==> config.mk <==
export PLATFORM = asap7
export DESIGN_NAME = usb_in_ep
export DESIGN_NICKNAME = d
export VERILOG_FILES = /design/src/rtl/usb_in_ep.sv
export SDC_FILE = /design/constraint.sdc
export NUM_CORES = 1
export LEC_CHECK = 0
export BUFFER_PORTS_ARGS = -buffer_cell BUFx2_ASAP7_75t_R
export CAP_MARGIN = 20
export CORE_ASPECT_RATIO = 1.25
export CORE_MARGIN = 1
export CORE_UTILIZATION = 30
export CORNER = TC
export CTS_BUF_LIST = BUFx2_ASAP7_75t_R
export DETAILED_ROUTE_END_ITERATION = 16
export HOLD_SLACK_MARGIN = 8.0
export SLEW_MARGIN = 20
export SYNTH_ARGS = -nofsm -noshare
export SYNTH_HDL_FRONTEND = slang
export SYNTH_SLANG_ARGS = --single-unit
==> constraint.sdc <==
# times in ps, capacitances in fF
create_clock -name clk48 -period 680 [get_ports clk48]
set_input_delay 68 -clock clk48 [delete_from_list [all_inputs] [get_ports clk48]]
set_output_delay 68 -clock clk48 [all_outputs]
set_load 2 [all_outputs]
==> src/rtl/usb_in_ep.sv <==
`default_nettype none
// ---------------------------------------------------------------------------------------
// usb_in_ep : buffered USB IN endpoint, packetizer and DATA0/1 toggle.
// Define USB_IN_ZLP_EN to follow full-size transfer ends with a zero-length packet. rev 1.0
// ---------------------------------------------------------------------------------------
module usb_in_ep #(
   parameter int EP      = 0,
   parameter int MAX_PKT = 8,
   parameter int DEPTH   = 64
) (
   input  logic                     clk48,
   input  logic                     rst_n,
   input  logic [7:0]               wr_data,
   input  logic                     wr_valid,
   input  logic                     wr_last,
   output logic                     wr_ready,
   input  logic                     transaction_active,
   input  logic [3:0]               endpoint,
   input  logic                     direction_in,
   input  logic                     setup,
   input  logic                     data_strobe,
   input  logic                     success,
   output logic [7:0]               data_in,
   output logic                     data_in_valid,
   output logic                     data_toggle,
   output logic [1:0]               handshake,
   output logic [$clog2(DEPTH):0]   level
);
   localparam int AW = $clog2(DEPTH);
   localparam int LW = AW + 1;

   typedef enum logic [1:0] {IDLE = 2'd0, SEND = 2'd1, DONE = 2'd2} state_t;
   state_t state, state_nxt;

   logic [8:0]    mem [DEPTH];
   logic [AW-1:0] wr_ptr, wr_ptr_nxt, rd_ptr, rd_base;
   logic [LW-1:0] pkt_len, sent, scan_len;
   logic          zlp_pend, ta_q, setup_q, ready_en;
   logic          ours, in_start, setup_start, ta_fall, wr_fire, commit, rollback, flush;

   assign ours        = transaction_active && (endpoint == 4'(EP));
   assign in_start    = ours && !ta_q && direction_in && !setup && (state == IDLE)
                        && ((level != '0) || zlp_pend);
   assign setup_start = ours && !ta_q && setup;
   assign ta_fall     = ta_q && !transaction_active;
   assign commit      = (state != IDLE) && !transaction_active && success;
   assign rollback    = (state != IDLE) && !transaction_active && !success;
   assign flush       = ta_fall && setup_q && success;
   assign wr_ready    = ready_en && (level != LW'(DEPTH));
   assign wr_fire     = wr_valid && wr_ready;
   assign wr_ptr_nxt  = wr_fire ? wr_ptr + 1'b1 : wr_ptr;

   assign data_in_valid = (state == SEND) && (sent < pkt_len);
   assign data_in       = data_in_valid ? mem[rd_ptr][7:0] : 8'h00;
   assign handshake     = ((level == '0) && !zlp_pend) ? 2'b01 : 2'b00;

`ifdef USB_IN_ZLP_EN
   logic scan_last, pkt_last;
`endif

   // Packet length: stop at the first wr_last byte inside the next MAX_PKT window.
   always_comb begin
      scan_len = (level < LW'(MAX_PKT)) ? level : LW'(MAX_PKT);
`ifdef USB_IN_ZLP_EN
      scan_last = 1'b0;
`endif
      for (int i = MAX_PKT - 1; i >= 0; i--) begin
         if ((LW'(i) < level) && mem[rd_ptr + AW'(i)][8]) begin
            scan_len = LW'(i + 1);
`ifdef USB_IN_ZLP_EN
            scan_last = 1'b1;
`endif
         end
      end
   end

   always_ff @(posedge clk48) begin
      if (wr_fire) mem[wr_ptr] <= {wr_last, wr_data};
   end

   always_ff @(posedge clk48 or negedge rst_n) begin
      if (!rst_n) state <= IDLE;
      else        state <= state_nxt;
   end

   always_comb begin
      state_nxt = state;
      case (state)
         IDLE:    if (in_start) state_nxt = SEND;
         SEND:    if (!transaction_active) state_nxt = IDLE;
                  else if (sent == pkt_len) state_nxt = DONE;
         DONE:    if (!transaction_active) state_nxt = IDLE;
         default: state_nxt = IDLE;
      endcase
   end

   always_ff @(posedge clk48 or negedge rst_n) begin
      if (!rst_n) begin
         wr_ptr      <= '0;
         rd_ptr      <= '0;
         rd_base     <= '0;
         level       <= '0;
         pkt_len     <= '0;
         sent        <= '0;
         data_toggle <= 1'b0;
         ta_q        <= 1'b0;
         setup_q     <= 1'b0;
         ready_en    <= 1'b0;
      end else begin
         ta_q     <= transaction_active;
         ready_en <= 1'b1;
         wr_ptr   <= wr_ptr_nxt;
         if (setup_start)  setup_q <= 1'b1;
         else if (ta_fall) setup_q <= 1'b0;

         if (flush) begin
            // A byte written in the flush cycle is discarded along with the rest.
            rd_ptr      <= wr_ptr_nxt;
            rd_base     <= wr_ptr_nxt;
            level       <= '0;
            data_toggle <= 1'b1;
         end else begin
            level <= level + LW'(wr_fire) - (commit ? sent : '0);
            if (in_start) begin
               pkt_len <= zlp_pend ? '0 : scan_len;
               sent    <= '0;
            end else if ((state == SEND) && transaction_active && data_strobe
                         && (sent < pkt_len)) begin
               rd_ptr <= rd_ptr + 1'b1;
               sent   <= sent + 1'b1;
            end
            if (commit) begin
               rd_base     <= rd_ptr;
               data_toggle <= ~data_toggle;
            end
            if (rollback) rd_ptr <= rd_base;
         end
      end
   end

`ifdef USB_IN_ZLP_EN
   always_ff @(posedge clk48 or negedge rst_n) begin
      if (!rst_n) begin
         zlp_pend <= 1'b0;
         pkt_last <= 1'b0;
      end else begin
         if (in_start) pkt_last <= scan_last;
         if (flush)       zlp_pend <= 1'b0;
         else if (commit) zlp_pend <= (sent == LW'(MAX_PKT)) && pkt_last;
      end
   end
`else
   assign zlp_pend = 1'b0;
`endif

endmodule
`default_nettype wire

==> results of run 1 <==
-- cell families (layout without fill, tap and decap cells) --
| kind of cell | count (synthesis) | in the layout | share of synthesized area |
|---|---|---|---|
| adder cells (fa/ha/maj) | 6 | 6 | 0.00187 |
| AND/OR/NAND/NOR | 1212 | 1212 | 0.234 |
| XOR/XNOR | 42 | 42 | 0.0146 |
| AO/OA/AOI/OAI | 1321 | 1321 | 0.292 |
| buffers and inverters | 392 | 400 | 0.0582 |
| flip-flops | 618 | 618 | 0.399 |
| other | 2 | 44 | 0.000190 |
-- worst min-delay path, cell delays in order --
cell and delay, ps:
BUFx2 15, BUFx2 49, AO21x1 42
-- repair_timing --
action | in CTS | in global routing
setup endpoints to repair | 3 | 8
setup buffers | 2 | 0
pin swaps | 0 | 1
hold buffers | 37 | 6
gates resized for setup | 3 | 19
endpoints found under the hold margin | 194 | 20
-- where the power goes --
group / switching, mW / total (mW) / leakage [nW] / internal, mW
Combinational: 1.27 / 2.85 / 230 / 1.58
Sequential: 0.425 / 2.46 / 137 / 2.03
Clock: 0.397 / 0.633 / 11.9 / 0.236
-- registers in the layout, summed over array words and instances, names as in the netlist --
signal and cells:
data_toggle 1, level 7, rd_base 6, ready_en 1, state 2, sent 7
wr_ptr 6, ta_q 1, mem 576, setup_q 1, pkt_len 4, rd_ptr 6
-- path summary, 6_finish.rpt --
kind / startpoint / to / slack, ps / depth (start not counted)
max reg2reg: rd_ptr[0] / pkt_len[1] / 119 / 10
min in group asynchronous: rst_n / level[6] / 30 / 5
min: wr_data[4] / mem[45][4] / 27 / 3
max in group asynchronous: rst_n / wr_ptr[1] / 594 / 5
max: rd_ptr[2] / data_in[5] / 20 / 11
min reg2reg: mem[15][7] / mem[15][7] / 65 / 2
-- cell usage after synthesis, types with 9 or more instances --
cell type | n | area share
AO22x1 | 24 | 0.0068
AND2x2 | 206 | 0.039
OA21x2 | 200 | 0.044
NOR2x2 | 9 | 0.0028
BUFx2 | 257 | 0.041
OA22x2 | 71 | 0.022
AOI21x1 | 39 | 0.0099
OA211x2 | 189 | 0.048
DFFASRHQNx1 | 42 | 0.035
AO221x1 | 12 | 0.0038
XNOR2x2 | 37 | 0.013
INVx1 | 95 | 0.0090
BUFx3 | 28 | 0.0053
OR4x1 | 12 | 0.0027
AND3x1 | 51 | 0.0097
OAI21x1 | 14 | 0.0035
OR3x1 | 159 | 0.030
AND4x1 | 13 | 0.0029
NAND2x1 | 112 | 0.021
DFFHQNx1 | 576 | 0.36
AO21x1 | 729 | 0.14
OR2x2 | 24 | 0.0046
NOR2x1 | 611 | 0.12
-- per-stage QoR --
step,power [mW],setup WS (ps)
after global routing,6.13,-6.90
after detailed placement,5.31,155
final,5.94,19.6
after global placement,5.31,153
after CTS,5.92,6.86
after floorplan,4.98,235
-- layer usage --
| layer | track usage | wire length (um) |
|---|---|---|
| M5 | 0.0153 | 227 |
| M2 | 0.191 | 4780 |
| M7 | 0 | 0 |
| M3 | 0.180 | 6230 |
| M6 | 0 | 0 |
| M4 | 0.0163 | 971 |
-- cells in the final DEF (no fill, tap or decap), types with 9 or more instances in the layout --
cell type / count
AND2x2: 204
AND3x1: 51
AND4x1: 13
AO21x1: 729
AO221x1: 12
AO22x1: 24
AOI21x1: 39
BUFx2: 240
BUFx3: 28
BUFx6f: 14
DFFASRHQNx1: 42
DFFHQNx1: 576
INVx1: 93
INVx2: 12
NAND2x1: 111
NOR2x1: 611
NOR2x2: 9
OA211x2: 189
OA21x2: 200
OA22x2: 71
OAI21x1: 14
OR2x2: 23
OR3x1: 159
OR4x1: 12
TIEHIx1: 43
XNOR2x2: 37
-- final cells by class --
class,instances,area (um^2),area share
clock buffer,158,11.5,0.0242
tap,406,11.8,0.0248
inverter,97,4.40,0.00924
tie,44,1.92,0.00404
sequential,618,184,0.386
timing repair buffer,128,11.2,0.0236
multi-input combinational,2581,250,0.525
clock inverter,17,1.36,0.00285
==> flow_summary.json, run 1 <==
{
  "outcome": "finished, final reports clean",
  "critical_path.startpoint_type": "register",
  "total_die_area_mm2": 0.00170,
  "initial_core_util": 0.301,
  "ios": 41,
  "arrival_time_at_the_worst_endpoint_ps": 592,
  "fillerInstances": 6923,
  "gp_congestion": 0.578,
  "routed_wl_mm": 12.2,
  "cts.htree.levels": 3,
  "pin_count_of_the_biggest_net_entering_global_routing": 91,
  "hold_path_class": "input port to register",
  "irDropWorstVdd_v": 0.00340,
  "synth-seq-cells": 618,
  "final_layout_setup_total_negative_slack_ps": 0,
  "fin_area_um2": 477,
  "number_of_endpoints_failing_setup_at_the_final_stage": 0,
  "post-place-cells": 3829,
  "number_of_distinct_library_cells_after_synthesis": 57,
  "syn_area_um2": 461,
  "route.antenna.remaining_nets": 0,
  "cp_data_required_time_ps": 612,
  "routedWlPerCell_um": 3.01,
  "worst-path-buf-inv": 3,
  "rsz0062_at_grt": "yes",
  "postLayoutCoreUtil": 0.311,
  "power_density_over_cell_area_mw_per_mm2": 12500,
  "static-leakage-power_nw": 378,
  "synth.yosys.warnings": 1,
  "drt-initial-drc-count": 639,
  "die_x_um": 37.1,
  "synth_cells": 3593,
  "num-nets-final": 3599,
  "grt_pass1_wl_mm": 17.5,
  "num_rows": 162,
  "critical_path.max_fanout": 84,
  "asr_flop_ratio_synth": 0.0680,
  "timing.critical_path.cells": "BUFx3 > BUFx16f > AND2x2 > AO21x1 > OA22x2 > OA211x2 > OR3x1 > OA211x2 > OR3x1 > AOI21x1 > BUFx2",
  "dieHeight_um": 45.8,
  "place_area_um2": 460,
  "clock_latency_ps": 137,
  "fin_worst_skew_ps": 17.3,
  "critPathMaxStageDelay_ps": 69,
  "final_max_slew_viol_count": 0,
  "drt_drc_violations_left": 0,
  "finalHoldViolations": 0,
  "fmaxAchievable_mhz": 1510,
  "critPathTopFamily": "compound AO/OA/AOI/OAI gates",
  "num_vias": 33100,
  "areaGrowthSynthToFinish_pct": 3.38,
  "clk_root_buffer_cell": "BUFx2",
  "n_antenna_cell": 0,
  "drt-vias-per-instance": 8.18,
  "synth-seq-area-share": 0.399,
  "cts.sinks": 618,
  "core_region_area_mm2": 0.00153,
  "tritoncts.num_buffers": 107,
  "cts_tree": "built",
  "worst_slew_pin_tran_ps": 306,
  "critical_path.endpoint_type": "output pin",
  "portBuffers": 39,
  "clock_tree.buffer_depth": 3,
  "detailed_routing_iterations_pass_1": 4,
  "dpl.hpwl_mm": 7.85,
  "clkSlewWorstSetupHoldPaths_ps": 26,
  "grt_overflow_total": 0,
  "critPathKind": "register to output pin",
  "critical-path-slowest-cell": "DFFASRHQNx1",
  "synth-main-ff-cell": "DFFHQNx1",
  "ratio_of_cells_with_drive_above_1_in_the_final_layout": 0.295,
  "layout.cells.non_filler": 4049,
  "track_usage": 0.0835,
  "final.hold.worst_slack_ps": 27.2,
  "final.period_utilization": 0.971,
  "syn_avg_cell_area_um2": 0.128,
  "grt_pass1_vias": 28600,
  "max_cap_viol_count": 0,
  "maxSlewHeadroom": 0.0449,
  "minimum_clock_period_ps": 660
}
Note: power is estimated with default switching activity, not from simulation.
==> inputs of run 2 (changes only) <==
- ABC_AREA: unset -> 1
==> run 2 against run 1 <==
Net effect: sequential share of layout area shrank 0.26 points; sequential power shrank 17%; hold slack gained 0.51 ps; non-clock buffer count grew 1; final area grew 0.69%; cell count grew 2.4%; count of clock-buffer cells in the layout grew 6; first-iteration DRC count shrank 2.2%; largest cell class unchanged.
==> flow_summary.json, run 2 <==
{
  "outcome": "finished, final reports clean",
  "hold_path_class": "input port to asynchronous set/reset pin",
  "n_antenna_cell": 0,
  "regArea_um2": 184,
  "detailed_routing_iterations_pass_1": 4,
  "final.period_utilization": 0.948,
  "routed_wl_mm": 11.9,
  "initial_core_util": 0.301,
  "xor_xnor_cell_area_share_of_the_yosys_netlist": 0.00728,
  "finalHoldViolations": 0,
  "pin_count_of_the_biggest_net_entering_global_routing": 96,
  "synth-seq-area-share": 0.397,
  "static-leakage-power_nw": 416,
  "critical_path.endpoint_type": "output pin",
  "synth_top_area_share": 0.363,
  "layout_common_cells": "576 x DFFHQNx1, 542 x NOR2x1, 488 x AO21x1, 327 x NAND2x1, 311 x OA21x2",
  "synth_compound_gate_area_share": 0.293,
  "post-layout-total-power_mw": 4.55,
  "post_synth_most_frequent_cells": "576 x DFFHQNx1, 542 x NOR2x1, 488 x AO21x1",
  "fmaxAchievable_mhz": 1550,
  "cts.sinks": 618,
  "clk_root_buffer_cell": "BUFx2",
  "syn_avg_cell_area_um2": 0.127,
  "core_region_area_mm2": 0.00154,
  "asr_flop_ratio_synth": 0.0680,
  "final_common_cell": "DFFHQNx1",
  "gp_congestion": 0.606,
  "postLayoutCoreUtil": 0.313,
  "max_flop_register": "mem",
  "power_density_over_cell_area_mw_per_mm2": 9470,
  "fin_worst_skew_ps": 17.8,
  "post-synth-top-area-cell": "DFFHQNx1",
  "dpl.hpwl_mm": 7.64,
  "final_max_slew_viol_count": 0,
  "ys_top_cells_by_area": "DFFHQNx1 36%, NOR2x1 10%, AO21x1 9.2%, OA21x2 6.9%, NAND2x1 6.2%",
  "arrival_time_at_the_worst_endpoint_ps": 577,
  "die_x_um": 37.1,
  "largest_reg_flops": 576,
  "fillerInstances": 7037,
  "reg.largest.list": "mem (576), level (7), sent (7)",
  "areaGrowthSynthToFinish_pct": 3.69,
  "cts_tree": "built",
  "critPathKind": "register to output pin",
  "share_of_synthesized_cell_area_in_full_adder_half_adder_and_majority_cells": 0.000441,
  "clock_latency_ps": 138,
  "post_synth_and_or_nand_nor_area_fraction": 0.228,
  "tritoncts.num_buffers": 109,
  "dieHeight_um": 45.9,
  "cell_with_the_most_instances_after_synthesis": "DFFHQNx1",
  "combinational_family_with_the_most_area_after_synthesis": "compound AO/OA/AOI/OAI gates",
  "irDropWorstVdd_v": 0.00245,
  "routedWlPerCell_um": 2.86,
  "number_of_distinct_library_cells_after_synthesis": 45,
  "minimum_clock_period_ps": 645,
  "cts.htree.levels": 3,
  "ratio_of_cells_with_drive_above_1_in_the_final_layout": 0.255,
  "drt_drc_violations_left": 0,
  "grt_pass1_vias": 28200,
  "synth_cells": 3651,
  "critical_path.startpoint_type": "register",
  "grt_pass1_wl_mm": 17.1,
  "max_cap_viol_count": 0,
  "track_usage": 0.0814,
  "rsz0062_at_grt": "no",
  "clkSlewWorstSetupHoldPaths_ps": 29,
  "final_layout_setup_total_negative_slack_ps": 0,
  "synth-seq-cells": 618,
  "portBuffers": 39,
  "num_rows": 162,
  "critical_path.max_fanout": 18,
  "synth-main-ff-cell": "DFFHQNx1",
  "synth.yosys.warnings": 1,
  "number_of_endpoints_failing_setup_at_the_final_stage": 0,
  "grt_overflow_total": 0,
  "cp_data_required_time_ps": 612,
  "syn_area_um2": 463,
  "multi_input_area_um2": 245,
  "maxSlewHeadroom": 0.227,
  "route.antenna.remaining_nets": 0,
  "clock_tree.buffer_depth": 3,
  "drt-vias-per-instance": 7.81,
  "ios": 41,
  "total_die_area_mm2": 0.00170,
  "worst_slew_pin_tran_ps": 247,
  "drt-initial-drc-count": 625,
  "num_vias": 32400,
  "num-nets-final": 3691
}
[run 2: repair_timing]
action,in CTS,in global routing
setup endpoints to repair,5,8
hold buffers,44,2
setup buffers,1,1
hold endpoints to repair,180,5
resized for setup,0,2
[run 2: kinds of logic (layout without fill, tap and decap cells)]
group / Yosys count / in the layout
other: 2 / 44
adder cells (fa/ha/maj): 1 / 1
XOR/XNOR: 21 / 21
buffers and inverters: 559 / 605
AO/OA/AOI/OAI: 1286 / 1286
flip-flops: 618 / 618
AND/OR/NAND/NOR: 1164 / 1164
[run 2: layer usage]
metal	vias up	routed length [um]	GRT usage
M1	12200	-	-
M2	18300	4580	0.184
M3	1662	6040	0.176
M4	214	954	0.0146
M5	2	292	0.0189
M6	0	0	0
M7	-	0	0
[run 2: worst max-delay path, stage by stage, from the launching register on]
cell and delay, ps:
DFFASRHQNx1 86, INVx2 22, NAND2x1 22, INVx2 43, BUFx3 64, AOI22x1 17
OA211x2 44, OR3x1 32, AND3x1 20, OR3x1 36, AOI21x1 19, BUFx2 30
[run 2: power breakdown]
part	switching, mW	total, mW	internal [mW]
Clock	0.403	0.649	0.246
Combinational	0.940	1.86	0.915
Sequential	0.253	2.04	1.79
[run 2: path summary, 6_finish.rpt]
kind,end,slack (ps),cells after the start,from
max,data_in[7],35,11,rd_ptr[1]
min,level[6],28,5,rst_n
max reg2reg,pkt_len[3],162,13,rd_ptr[1]
min reg2reg,mem[44][1],64,2,mem[44][1]
max in group asynchronous,wr_ptr[4],593,5,rst_n
min in group clk48,mem[49][1],28,3,wr_data[1]
[run 2: per-stage QoR]
step | std cells | setup slack [ps] | hold slack [ps] | area, um^2
2_1_floorplan | 3693 | 259 | 46.8 | 465
3_3_place_gp | 3916 | 157 | 64.5 | 463
4_1_cts | 4142 | 18.4 | 8.80 | 480
6_report | 4145 | 35.4 | 27.7 | 480
5_1_grt | 4145 | 1.39 | 8.59 | 480
3_5_place_dp | 3916 | 158 | 64.3 | 463
[run 2: layout make-up]
class	count	share of cell area
Multi-Input combinational cell	2472	0.510
Sequential cell	618	0.383
Inverter	295	0.0276
Clock buffer	164	0.0249
Tap cell	406	0.0247
Timing Repair Buffer	129	0.0224
Tie cell	44	0.00401
Clock inverter	17	0.00304
